[config.mk]
export PLATFORM = asap7
export DESIGN_NAME = fan_off_timer_flat
export DESIGN_NICKNAME = d
export VERILOG_FILES = /design/src/rtl/fan_pkg.sv /design/src/rtl/fan_off_timer_if.sv /design/src/rtl/sec_tick_gen.sv /design/src/rtl/fan_off_timer.sv /design/src/flat_wrapper.sv
export SDC_FILE = /design/constraint.sdc
export NUM_CORES = 1
export LEC_CHECK = 0
export ABC_CLOCK_PERIOD_IN_PS = 430
export BUFFER_PORTS_ARGS = -buffer_cell BUFx2_ASAP7_75t_R
export CAP_MARGIN = 20
export CORE_MARGIN = 1
export CORE_UTILIZATION = 50
export CORNER = BC
export CTS_CLUSTER_SIZE = 16
export DETAILED_ROUTE_END_ITERATION = 10
export HOLD_SLACK_MARGIN = 8.0
export PLACE_DENSITY = 0.73
export SETUP_SLACK_MARGIN = 20.0
export SYNTH_ARGS = -nofsm -noshare
export SYNTH_HDL_FRONTEND = slang
export SYNTH_HIERARCHICAL = 1
export SYNTH_MINIMUM_KEEP_SIZE = 0
export SYNTH_SLANG_ARGS = --single-unit
[constraint.sdc]
# times in ps, capacitances in fF
create_clock -name clk -period 430 [get_ports clk]
set_input_delay 21.5 -clock clk [delete_from_list [all_inputs] [get_ports clk]]
set_output_delay 21.5 -clock clk [all_outputs]
set_load 2 [all_outputs]
[src/rtl/fan_pkg.sv]
// Shared definitions for the fan off-timer: state encodings, preset one-hot
// codes, preset lengths in minutes and the preset-to-ticks helper.
package fan_pkg;

    typedef enum logic [1:0] {
        T_OFF    = 2'd0,
        T_COUNT  = 2'd1,
        T_EXPIRE = 2'd2
    } timer_state_t;

    localparam int REMAIN_W = 13;
    localparam int SEL_W    = 4;

    localparam logic [SEL_W-1:0] SEL_OFF = 4'b0001;
    localparam logic [SEL_W-1:0] SEL_30  = 4'b0010;
    localparam logic [SEL_W-1:0] SEL_60  = 4'b0100;
    localparam logic [SEL_W-1:0] SEL_120 = 4'b1000;

    localparam int PRESET_30_MIN  = 30;
    localparam int PRESET_60_MIN  = 60;
    localparam int PRESET_120_MIN = 120;

    // Ticks to load for a preset; 120 min at 60 ticks/min is 7200, inside 13 bits.
    function automatic logic [REMAIN_W-1:0] preset_secs(input int minutes, input int min_secs);
        return REMAIN_W'(minutes * min_secs);
    endfunction

endpackage

[src/rtl/fan_off_timer_if.sv]
// Signal bundle between the fan speed controller and the off-timer.
interface fan_off_timer_if;
    import fan_pkg::*;

    // No valid/ready here: btn_timer is a one-cycle request pulse the timer
    // always accepts (or ignores by rule), set_idle is a one-cycle command
    // the controller must act on, the rest are levels.
    logic                btn_timer;
    logic                fan_run;
    logic [SEL_W-1:0]    timer_sel;
    logic [REMAIN_W-1:0] remain_sec;
    logic                set_idle;
    logic                counting;

    modport master (
        output btn_timer,
        output fan_run,
        input  timer_sel,
        input  remain_sec,
        input  set_idle,
        input  counting
    );

    modport slave (
        input  btn_timer,
        input  fan_run,
        output timer_sel,
        output remain_sec,
        output set_idle,
        output counting
    );

endinterface

[src/rtl/sec_tick_gen.sv]
// One-second prescaler: counts 0..SEC_CYCLES-1 while enabled and pulses tick
// on the last count; clear has priority and returns the count to zero.
module sec_tick_gen #(
    parameter int SEC_CYCLES = 125_000_000
) (
    input  logic clk,
    input  logic reset_n,
    input  logic enable,
    input  logic clear,
    output logic tick
);

    localparam int CNT_W = (SEC_CYCLES > 1) ? $clog2(SEC_CYCLES) : 1;
    localparam logic [CNT_W-1:0] LAST = CNT_W'(SEC_CYCLES - 1);

    logic [CNT_W-1:0] r_cnt;
    logic             w_wrap;

    assign w_wrap = (r_cnt == LAST);

    always_ff @(posedge clk or negedge reset_n) begin
        if (!reset_n) begin
            r_cnt <= '0;
        end else if (clear) begin
            r_cnt <= '0;
        end else if (enable) begin
            r_cnt <= w_wrap ? '0 : r_cnt + CNT_W'(1);
        end
    end

    // Not gated by clear: the consumer decides whether a reload beats the wrap.
    assign tick = enable & w_wrap;

endmodule

[src/rtl/fan_off_timer.sv]
// Fan off-timer: a button cycles OFF/30/60/120 minute presets while the fan
// runs, counts the preset down in one-second ticks and pulses set_idle at expiry.
module fan_off_timer
    import fan_pkg::*;
#(
    parameter int SYS_FREQ   = 125,
    parameter int SEC_CYCLES = SYS_FREQ * 1_000_000,
    parameter int MIN_SECS   = 60
) (
    input  logic           clk,
    input  logic           reset_n,
    fan_off_timer_if.slave tmr,
    output timer_state_t   o_dbg_state
);

    timer_state_t        r_state;
    logic [SEL_W-1:0]    r_sel;
    logic [REMAIN_W-1:0] r_remain;
    logic                r_set_idle;

    timer_state_t        w_state_nx;
    logic [SEL_W-1:0]    w_sel_nx;
    logic [REMAIN_W-1:0] w_remain_nx;
    logic                w_set_idle_nx;
    logic                w_clear;
    logic                w_tick;
    logic                w_last_sec;

    sec_tick_gen #(
        .SEC_CYCLES (SEC_CYCLES)
    ) u_sec_tick (
        .clk     (clk),
        .reset_n (reset_n),
        .enable  (r_state == T_COUNT),
        .clear   (w_clear),
        .tick    (w_tick)
    );

    assign w_last_sec = (r_remain <= REMAIN_W'(1));

    always_ff @(posedge clk or negedge reset_n) begin
        if (!reset_n) begin
            r_state    <= T_OFF;
            r_sel      <= SEL_OFF;
            r_remain   <= '0;
            r_set_idle <= 1'b0;
        end else begin
            r_state    <= w_state_nx;
            r_sel      <= w_sel_nx;
            r_remain   <= w_remain_nx;
            r_set_idle <= w_set_idle_nx;
        end
    end

    // Priority inside T_COUNT: fan stop cancels, then expiry, then the button, then the tick.
    always_comb begin
        w_state_nx  = r_state;
        w_sel_nx    = r_sel;
        w_remain_nx = r_remain;
        w_clear     = 1'b0;
        case (r_state)
            T_OFF: begin
                w_clear = 1'b1;
                if (tmr.fan_run && tmr.btn_timer) begin
                    w_state_nx  = T_COUNT;
                    w_sel_nx    = SEL_30;
                    w_remain_nx = preset_secs(PRESET_30_MIN, MIN_SECS);
                end
            end
            T_COUNT: begin
                if (!tmr.fan_run) begin
                    w_state_nx  = T_OFF;
                    w_sel_nx    = SEL_OFF;
                    w_remain_nx = '0;
                    w_clear     = 1'b1;
                end else if (w_tick && w_last_sec) begin
                    w_state_nx  = T_EXPIRE;
                    w_remain_nx = '0;
                end else if (tmr.btn_timer) begin
                    w_clear = 1'b1;
                    case (r_sel)
                        SEL_30: begin
                            w_sel_nx    = SEL_60;
                            w_remain_nx = preset_secs(PRESET_60_MIN, MIN_SECS);
                        end
                        SEL_60: begin
                            w_sel_nx    = SEL_120;
                            w_remain_nx = preset_secs(PRESET_120_MIN, MIN_SECS);
                        end
                        default: begin
                            w_state_nx  = T_OFF;
                            w_sel_nx    = SEL_OFF;
                            w_remain_nx = '0;
                        end
                    endcase
                end else if (w_tick) begin
                    w_remain_nx = r_remain - REMAIN_W'(1);
                end
            end
            T_EXPIRE: begin
                w_state_nx  = T_OFF;
                w_sel_nx    = SEL_OFF;
                w_remain_nx = '0;
                w_clear     = 1'b1;
            end
            default: begin
                w_state_nx  = T_OFF;
                w_sel_nx    = SEL_OFF;
                w_remain_nx = '0;
                w_clear     = 1'b1;
            end
        endcase
        w_set_idle_nx = (w_state_nx == T_EXPIRE);
    end

    assign tmr.timer_sel  = r_sel;
    assign tmr.remain_sec = r_remain;
    assign tmr.set_idle   = r_set_idle;
    assign tmr.counting   = (r_state == T_COUNT);
    assign o_dbg_state    = r_state;

endmodule

[src/flat_wrapper.sv]
// flat-port wrapper written by rule: the top's interface ports become plain ports
module fan_off_timer_flat import fan_pkg::*;
#(
    parameter int SYS_FREQ   = 125,
    parameter int SEC_CYCLES = SYS_FREQ * 1_000_000,
    parameter int MIN_SECS   = 60
)
  (clk, reset_n, o_dbg_state, tmr_btn_timer, tmr_fan_run, tmr_timer_sel, tmr_remain_sec, tmr_set_idle, tmr_counting);
  fan_off_timer_if tmr_i ();
  input  logic clk;
  input  logic reset_n;
  output timer_state_t o_dbg_state;
  input wire logic [$bits(tmr_i.btn_timer)-1:0] tmr_btn_timer;
  input wire logic [$bits(tmr_i.fan_run)-1:0] tmr_fan_run;
  output wire logic [$bits(tmr_i.timer_sel)-1:0] tmr_timer_sel;
  output wire logic [$bits(tmr_i.remain_sec)-1:0] tmr_remain_sec;
  output wire logic [$bits(tmr_i.set_idle)-1:0] tmr_set_idle;
  output wire logic [$bits(tmr_i.counting)-1:0] tmr_counting;
  assign tmr_i.btn_timer = tmr_btn_timer;
  assign tmr_i.fan_run = tmr_fan_run;
  assign tmr_timer_sel = tmr_i.timer_sel;
  assign tmr_remain_sec = tmr_i.remain_sec;
  assign tmr_set_idle = tmr_i.set_idle;
  assign tmr_counting = tmr_i.counting;
  fan_off_timer #(.SYS_FREQ(SYS_FREQ), .SEC_CYCLES(SEC_CYCLES), .MIN_SECS(MIN_SECS)) u_core (.clk(clk), .reset_n(reset_n), .tmr(tmr_i), .o_dbg_state(o_dbg_state));
endmodule
==> flow_summary.ini, run 1 <==
[run_status]
status = complete, no violations

[clock_tree]
numClockSinks = 46
post_cts_resized = 0
post-cts-setup-buffers = 0
root_buffer = BUFx2
cts-hold-fix-buffers = 0
clock_latency_ps = 42
cts-htree-levels = 2
clock_path_buffers = 2
cts_buffers = 5
cts_tree = done
clk_pin_slew_ps = 30

[global_routing]
grt_pass1_vias = 2626
grt_max_degree = 47
groute.usage.overall_pct = 7.76
overflow = 0
grt_pass1_wl_um = 1240

[routing]
dr.pass1.iters = 4
vias = 2873
wl_per_cell_um = 1.82
dr.first_iter.drc_count = 144
drc = 0
drtAntennaViolNets = 0
vias_per_cell = 6.92
wl_um = 755

[worst_setup_path]
slowest_stage = DFFASRHQNx1
cp.required_ps = 458
critPathCapture = u_core/u_sec_tick/r_cnt[12]
r2r-start = u_core/u_sec_tick/r_cnt[13]
cpLargestDelayFamily = simple AND/OR/NAND/NOR gates
crit_path_start = u_core/u_sec_tick/r_cnt[13]
path_class = register to register
crit_buf_inv = 0
endpoint_kind = register
r2r_setup_slack_ps = 33
r2r-end = u_core/u_sec_tick/r_cnt[12]
start_kind = register
rr_worst_depth = 10
path_depth = 10
crit_top_cell = AND4x1
cp_cell_sequence = AND4x1 -> AND5x1 -> AND5x2 -> AND4x1 -> OAI21x1 -> NOR2x1 -> OR4x1 -> OR5x1 -> XOR2x2 -> AND2x2
cp_max_fo = 13
critPathMaxStageDelay_ps = 62
cp.arrival_ps = 425

[floorplan]
die_w_um = 11.0
die_h_um = 11.0
start_util_pct = 50.8
core_area_um2 = 79.9
std_cell_rows = 33
pin_count = 25
die_area_um2 = 121

[power_and_ir_drop]
fin_total_pwr_mw = 0.295
max-vdd-ir-drop_uv = 1950
pwr_density_cell_nw_per_um2 = 6420
p_leak_nw = 21.6

[layout]
diodes = 0
drive_gt1_share_pct = 28.7
most-common-layout-cells = 46 x DFFASRHQNx1, 46 x TIEHIx1, 32 x INVx1, 30 x BUFx2, 20 x AND2x2
fin_nets = 352
syn2layout_area_growth_pct = 13.3

[job]
drv_cap = 0

[logic_synthesis]
syn_inst = 284
synth.avg_cell_area_um2 = 0.143
yosys.cell_types.count = 41
synth_flop_cell = DFFASRHQNx1
async_flop_share_pct = 100
ys_seq_area_share_pct = 43.0
netlist_area_um2 = 40.6
ys_ff_latch = 46
ys_warn_count = 34

[timing]
tightest_slew_ps = 152
finalCritPeriodShare_pct = 92.3
rsz0062_at_grt = no
setup_viol_count_final = 0
hold_viol = 0
finalMaxSlewViolations = 0
slew_headroom_pct = 52.6
fmax_mhz = 2520
fin_crit_ps = 397
fin_tns_setup_ps = 0
skew_ps = 5.06

[place]
dp_hpwl_um = 548
gp_congestion = 0.594
portBuffers = 24

[worst_hold_path]
hold_class = primary input to asynchronous set/reset pin
## how the worst min path moves through the flow
stage                                          start                    endpoint  cells after the start
final                                        reset_n    u_core/tmr.remain_sec[6]                      1
after global routing                         reset_n    u_core/tmr.remain_sec[6]                      1
after CTS                                    reset_n    u_core/tmr.remain_sec[6]                      1
after detailed placement  u_core/u_sec_tick/r_cnt[4]  u_core/u_sec_tick/r_cnt[4]                      2
after global placement    u_core/u_sec_tick/r_cnt[4]  u_core/u_sec_tick/r_cnt[4]                      2
after floorplan                              reset_n     u_core/tmr.timer_sel[0]                      0
## kinds of logic after synthesis
kind of cell / synth area share [%]
DFF: 43.0
AOI/OAI and AO/OA: 12.3
xor gates and xnor gates: 6.72
and+or+nand+nor: 31.6
other: 0.216
buffers and inverters: 6.18
## state kept, by name (all words and copies together), names as in the netlist
| name | cells |
|---|---|
| u_core/tmr.remain_sec | 13 |
| u_core/tmr.set_idle | 1 |
| u_core/u_sec_tick/r_cnt | 27 |
| u_core/tmr.timer_sel | 4 |
| u_core/o_dbg_state | 1 |
## area by class of cell
| cell class | count | area, um2 |
|---|---|---|
| Clock buffer | 8 | 0.846 |
| Fill cell | 441 | 33.9 |
| Inverter | 33 | 1.46 |
| Multi-Input combinational cell | 192 | 20.5 |
| Sequential cell | 46 | 17.4 |
| Tap cell | 66 | 1.92 |
| Tie cell | 46 | 2.01 |
| Timing Repair Buffer | 24 | 1.75 |
## cell usage after synthesis, types with 3 or more instances
library cell	count	area share, %
DFFASRHQNx1	46	43
OR2x2	5	1.1
AO32x2	3	0.97
AO21x1	18	3.9
AND4x1	11	2.8
AND3x1	16	3.5
AND5x1	3	0.86
XOR2x2	13	5.1
XNOR2x2	4	1.6
OR5x1	7	2.0
AND4x2	4	1.2
AOI21x1	3	0.86
BUFx6f	3	1.1
OA211x2	4	1.2
INVx1	32	3.5
OR4x1	15	3.8
AND2x2	20	4.3
BUFx2	6	1.1
NAND2x1	11	2.4
NOR2x1	12	2.6
OR3x1	16	3.5
OAI21x1	8	2.3
## routing by layer
metal  wire length (um)  vias to the layer above  global-route usage (%)
M7                    0                        -                       0
M6                    0                        0                       0
M5                   15                        0                    1.65
M4                   77                       20                    1.98
M3                  365                      179                    15.5
M2                  296                     1589                    18.7
M1                    -                     1085                       -
## through the flow
step | area [um2] | setup WS [ps] | std cells | hold slack, ps | utilization (%)
after floorplan | 42.5 | 88.1 | 328 | -4.29 | -
after global placement | 45.1 | 51.6 | 407 | 48.7 | 56.5
after detailed placement | 45.1 | 44.2 | 407 | 49.0 | 56.5
after CTS | 46.0 | 39.4 | 415 | 8.23 | 57.5
after global routing | 46.0 | 24.4 | 415 | 9.03 | 57.5
final | 46.0 | 33.0 | 415 | 6.65 | 57.5
## power by group
part | switching, mW | leakage [nW] | internal, mW
logic | 0.0456 | 16.3 | 0.0361
registers | 0.0107 | 4.70 | 0.106
clock network | 0.0520 | 0.641 | 0.0450
total | 0.108 | 21.6 | 0.187
Note: power is estimated with default switching activity, not from simulation.
==> run 2: changes to the inputs <==
--- a/config.mk
+++ b/config.mk
@@ -5,7 +5,7 @@
 export SDC_FILE = /design/constraint.sdc
 export NUM_CORES = 1
 export LEC_CHECK = 0
-export ABC_CLOCK_PERIOD_IN_PS = 430
+export ABC_CLOCK_PERIOD_IN_PS = 440
 export BUFFER_PORTS_ARGS = -buffer_cell BUFx2_ASAP7_75t_R
 export CAP_MARGIN = 20
 export CORE_MARGIN = 1
==> constraint.sdc (replaced) <==
# times in ps, capacitances in fF
create_clock -name clk -period 440 [get_ports clk]
set_input_delay 22 -clock clk [delete_from_list [all_inputs] [get_ports clk]]
set_output_delay 22 -clock clk [all_outputs]
set_load 2 [all_outputs]
==> run 2 against run 1 <==
Setup slack improved by 11 ps. Via count rose by 1.4%. Critical path depth did not move. Critical path type unchanged. Routed wire length rose by 0.66%. Clock skew fell by 0.66 ps. First-iteration DRC count fell by 21%. Largest cell class unchanged. Combinational power fell by 2%. Maximum frequency rose by 0.34%.
==> flow_summary.ini, run 2 (same netlist as run 1, synthesis figures left out) <==
[layout]
diodes = 0
top_register = u_core/u_sec_tick/r_cnt
fin_nets = 353
syn2layout_area_growth_pct = 12.9
drive_gt1_share_pct = 28.9
largest_reg_flops = 27
most-common-layout-cells = 46 x DFFASRHQNx1, 46 x TIEHIx1, 32 x INVx1, 31 x BUFx2, 20 x AND2x2
utilization_pct = 57.3

[timing]
finalCritPeriodShare_pct = 89.9
rsz0062_at_grt = no
tightest_slew_ps = 163
fmax_mhz = 2530
finalMaxSlewViolations = 0
setup_viol_count_final = 0
fin_crit_ps = 396
timing.final.ws_setup_ps = 44.3
slew_headroom_pct = 49.2
hold_viol = 0
skew_ps = 4.40
fin_tns_setup_ps = 0

[routing]
wl_um = 760
dr.pass1.iters = 3
drtAntennaViolNets = 0
vias_per_cell = 7.00
wl_per_cell_um = 1.83
drc = 0
dr.first_iter.drc_count = 114
vias = 2912

[worst_setup_path]
cp.required_ps = 470
cp_cell_sequence = AND4x1 -> AND5x1 -> AND5x2 -> AND4x1 -> OAI21x1 -> NOR2x1 -> OR4x1 -> OR5x1 -> XOR2x2 -> AND2x2
endpoint_kind = register
cpLargestDelayFamily = simple AND/OR/NAND/NOR gates
critPathMaxStageDelay_ps = 62
r2r-start = u_core/u_sec_tick/r_cnt[13]
crit_top_cell = AND4x1
crit_buf_inv = 0
slowest_stage = DFFASRHQNx1
crit_path_start = u_core/u_sec_tick/r_cnt[13]
path_class = register to register
start_kind = register
cp.arrival_ps = 425
cp_max_fo = 13

[floorplan]
std_cell_rows = 33
core_area_um2 = 79.9
pin_count = 25
die_area_um2 = 121
die_h_um = 11.0
die_w_um = 11.0
start_util_pct = 50.8

[clock_tree]
clk_pin_slew_ps = 32
cts-htree-levels = 2
cts_tree = done
cts_buffers = 5
numClockSinks = 46
root_buffer = BUFx2
clock_latency_ps = 42
clock_path_buffers = 2
post_cts_resized = 0

[global_routing]
grt_max_degree = 47
groute.usage.overall_pct = 7.70
grt_pass1_wl_um = 1230
overflow = 0
grt_pass1_vias = 2563

[job]
drv_cap = 0

[power_and_ir_drop]
max-vdd-ir-drop_uv = 1730
p_leak_nw = 21.4
pwr_density_cell_nw_per_um2 = 5890

[place]
gp_congestion = 0.584
portBuffers = 24
pre_cts_ws_ps = 55.1
dp_hpwl_um = 555

[worst_hold_path]
hold_class = primary input to asynchronous set/reset pin

[run_status]
status = complete, no violations
==> run 2: layout make-up <==
class                           instances  area [um2]
Inverter                               33        1.46
Timing Repair Buffer                   25        1.82
Tap cell                               66        1.92
Tie cell                               46        2.01
Fill cell                             418        34.1
Clock inverter                          2       0.160
Clock buffer                            6       0.437
Sequential cell                        46        17.4
Multi-Input combinational cell        192        20.5
==> run 2: metal layers <==
layer  wire, um  global-route usage [%]  vias to the layer above  part of all wire, %
M1            -                       -                     1087                    -
M3          374                    15.0                      173                   49
M7            0                       0                        -                    0
M2          305                    19.2                     1633                   40
M4           67                    1.92                       19                  8.8
M6            0                       0                        0                    0
M5           13                    1.51                        0                  1.7
==> run 2: repair_timing <==
action / 4_1_cts / 5_1_grt
hold endpoints to repair: 1 / 0
setup buffers: 0 / 0
hold buffers: 1 / 0
==> run 2: worst reg2reg max path: cells and delay by family, from the launching register on <==
family                    cells  stage delay, ps
and+or+nand+nor               8             263
DFF                           1              62
AOI/OAI and AO/OA             1              33
xor gates and xnor gates      1              26
==> run 2: where the power goes <==
| part | switching [mW] | internal [mW] |
|---|---|---|
| clock network | 0.0535 | 0.0213 |
| logic | 0.0448 | 0.0355 |
| registers | 0.0109 | 0.103 |
| total | 0.109 | 0.160 |
==> run 2: path summary, 6_finish.rpt <==
| check | endpoint | slack [ps] | cells after the start |
|---|---|---|---|
| min in group clk | u_core/tmr.timer_sel[1] | 14 | 4 |
| setup reg to reg | u_core/u_sec_tick/r_cnt[12] | 44 | 10 |
| max in group asynchronous | u_core/tmr.timer_sel[0] | 368 | 2 |
| hold reg to reg | u_core/u_sec_tick/r_cnt[4] | 51 | 2 |
| setup / recovery | u_core/u_sec_tick/r_cnt[12] | 44 | 10 |
| hold / removal | u_core/tmr.remain_sec[6] | 12 | 2 |
==> run 2: metrics by stage <==
stage / hold WS [ps] / power (mW) / std cells / instance area (um2)
2_1_floorplan: -3.79 / 0.178 / 328 / 42.5
3_3_place_gp: 48.8 / 0.196 / 407 / 45.1
3_5_place_dp: 50.5 / 0.197 / 407 / 45.1
4_1_cts: 12.8 / 0.269 / 416 / 45.8
5_1_grt: 11.6 / 0.280 / 416 / 45.8
6_report: 12.3 / 0.269 / 416 / 45.8
==> run 3: changes to the inputs <==
--- a/config.mk
+++ b/config.mk
@@ -5,6 +5,7 @@
 export SDC_FILE = /design/constraint.sdc
 export NUM_CORES = 1
 export LEC_CHECK = 0
+export ABC_AREA = 1
 export ABC_CLOCK_PERIOD_IN_PS = 440
 export BUFFER_PORTS_ARGS = -buffer_cell BUFx2_ASAP7_75t_R
 export CAP_MARGIN = 20
==> run 3 against run 2 <==
Global-route usage up 0.080 points. Total power up 37%. Hold slack worse by 11 ps. First-iteration DRC count down 38%.
==> flow_summary.ini, run 3 <==
[routing]
wl_per_cell_um = 1.65
drc = 0
vias_per_cell = 6.09
drtAntennaViolNets = 0
dr.pass1.iters = 2
wl_um = 905
dr.first_iter.drc_count = 71
vias = 3348

[worst_setup_path]
cp.required_ps = 479
cp_max_fo = 12
cp.arrival_ps = 408
start_kind = register
path_class = register to register
endpoint_kind = register

[logic_synthesis]
ys_top_cells_by_count = 70 x NOR2x1, 63 x NAND2x1, 59 x INVx1, 46 x DFFASRHQNx1, 27 x OAI21x1
yosysMostFrequentCell = NOR2x1
yosys.cell_types.count = 31
synthTopCellsByArea = DFFASRHQNx1 33%, NOR2x1 12%, NAND2x1 11%, OAI21x1 6.0%, INVx1 5.0%
ys_ff_latch = 46
synth_top_area_cell = DFFASRHQNx1
syn_inst = 405
synth_flop_cell = DFFASRHQNx1
async_flop_share_pct = 100
synth.avg_cell_area_um2 = 0.129
ys_warn_count = 34
netlist_area_um2 = 52.1
synth_top_area_share_pct = 33.5
ys_seq_area_share_pct = 33.5

[place]
dp_cells = 541
gp_congestion = 0.550
dp_hpwl_um = 716
placed_area_um2 = 57.2
portBuffers = 24

[layout]
largest_reg_flops = 27
syn2layout_area_growth_pct = 11.6
fin_nets = 479
final_common_cell = NOR2x1
drive_gt1_share_pct = 20.6
top_register = u_core/u_sec_tick/r_cnt
most-common-layout-cells = 70 x NOR2x1, 63 x NAND2x1, 59 x INVx1, 46 x DFFASRHQNx1, 46 x TIEHIx1
fillers = 574
stdcell_count = 550
diodes = 0
stdcell_area_um2 = 58.1

[clock_tree]
cts_tree = done
post-cts-setup-buffers = 0
clk_pin_slew_ps = 30
cts-hold-fix-buffers = 1
clock_latency_ps = 42
numClockSinks = 46
clock_path_buffers = 2
cts_buffers = 5
root_buffer = BUFx2
cts-htree-levels = 2
post_cts_resized = 0

[global_routing]
grt_max_degree = 47
groute.usage.overall_pct = 7.78
grt_pass1_vias = 3279
overflow = 0
grt_pass1_wl_um = 1520

[timing]
fmax_mhz = 2700
fin_tns_setup_ps = 0
finalMaxSlewViolations = 0
hold_viol = 0
setup_viol_count_final = 0
slew_headroom_pct = 46.7
skew_ps = 4.19
finalCritPeriodShare_pct = 84.1
tightest_slew_ps = 171
fin_crit_ps = 370
rsz0062_at_grt = no

[floorplan]
die_w_um = 12.2
die_h_um = 12.2
die_area_um2 = 149
std_cell_rows = 37
start_util_pct = 51.4
core_area_um2 = 101
pin_count = 25

[job]
drv_cap = 0

[power_and_ir_drop]
max-vdd-ir-drop_uv = 1910
pwr_density_cell_nw_per_um2 = 6330
p_leak_nw = 26.8

[worst_hold_path]
hold_class = primary input to asynchronous set/reset pin

[run_status]
status = complete, no violations
## run 3: cells by family after synthesis
group	Yosys count	synth area share, %
buffers and inverters	70	7.05
DFF	46	33.5
AOI/OAI and AO/OA	64	13.8
other	2	0.168
and+or+nand+nor	212	42.1
xor gates and xnor gates	11	3.42
## run 3: per-layer routing
metal  part of all wire, %  vias to the layer above  wire length [um]  track usage, %
M1                       -                     1341                 -               -
M2                      37                     1872               338            16.5
M3                      55                      117               500            17.7
M4                     5.1                       18                46            1.66
M5                     2.0                        0                18            1.74
M6                       0                        0                 0               0
M7                       0                        -                 0               0
## run 3: worst max-delay path: stages, from the launching register on
cell	delay (ps)
DFFASRHQNx1	67
NOR3x2	26
NAND2x2	18
NOR2x1	17
NAND2x1	18
NOR2x1	17
INVx1	12
NOR2x1	11
NAND2x1	15
NOR2x1	13
OAI21x1	15
BUFx3	30
INVx1	33
OAI21x1	43
NOR2x1	21
## run 3: final cells by class
class	count	area (um2)	area share, %
Clock buffer	8	0.846	1.45
Inverter	63	2.90	4.99
Multi-Input combinational cell	287	30.9	53.1
Sequential cell	46	17.4	30.0
Tap cell	74	2.16	3.71
Tie cell	46	2.01	3.46
Timing Repair Buffer	26	1.91	3.28
## run 3: worst paths after layout
| path | startpoint | endpoint | slack [ps] | cells after the start |
|---|---|---|---|---|
| worst max-delay path | u_core/u_sec_tick/r_cnt[4] | u_core/u_sec_tick/r_cnt[12] | 70 | 14 |
| worst min-delay path | reset_n | u_core/u_sec_tick/r_cnt[10] | 1 | 1 |
| worst max register to register | u_core/u_sec_tick/r_cnt[4] | u_core/u_sec_tick/r_cnt[12] | 70 | 14 |
| worst min register to register | u_core/tmr.timer_sel[2] | u_core/tmr.timer_sel[2] | 48 | 3 |
| max in group asynchronous | reset_n | u_core/tmr.timer_sel[0] | 363 | 1 |
| min in group clk | tmr_btn_timer | u_core/tmr.remain_sec[5] | 11 | 4 |
## run 3: power breakdown
part	switching, mW	internal [mW]	leakage, nW
clock network	0.0506	0.0440	0.641
registers	0.0156	0.111	4.72
logic	0.0885	0.0579	21.5
total	0.155	0.213	26.8
## run 3: stage by stage
stage / utilization [%] / hold slack (ps) / power [mW] / setup WS [ps]
2_1_floorplan: - / -3.79 / 0.253 / 70.7
5_1_grt: 57.3 / 9.12 / 0.383 / 54.0
4_1_cts: 57.3 / 9.32 / 0.371 / 71.6
6_report: 57.3 / 1.14 / 0.368 / 70.1
3_3_place_gp: 56.4 / 46.5 / 0.276 / 82.5
3_5_place_dp: 56.4 / 47.4 / 0.277 / 78.0
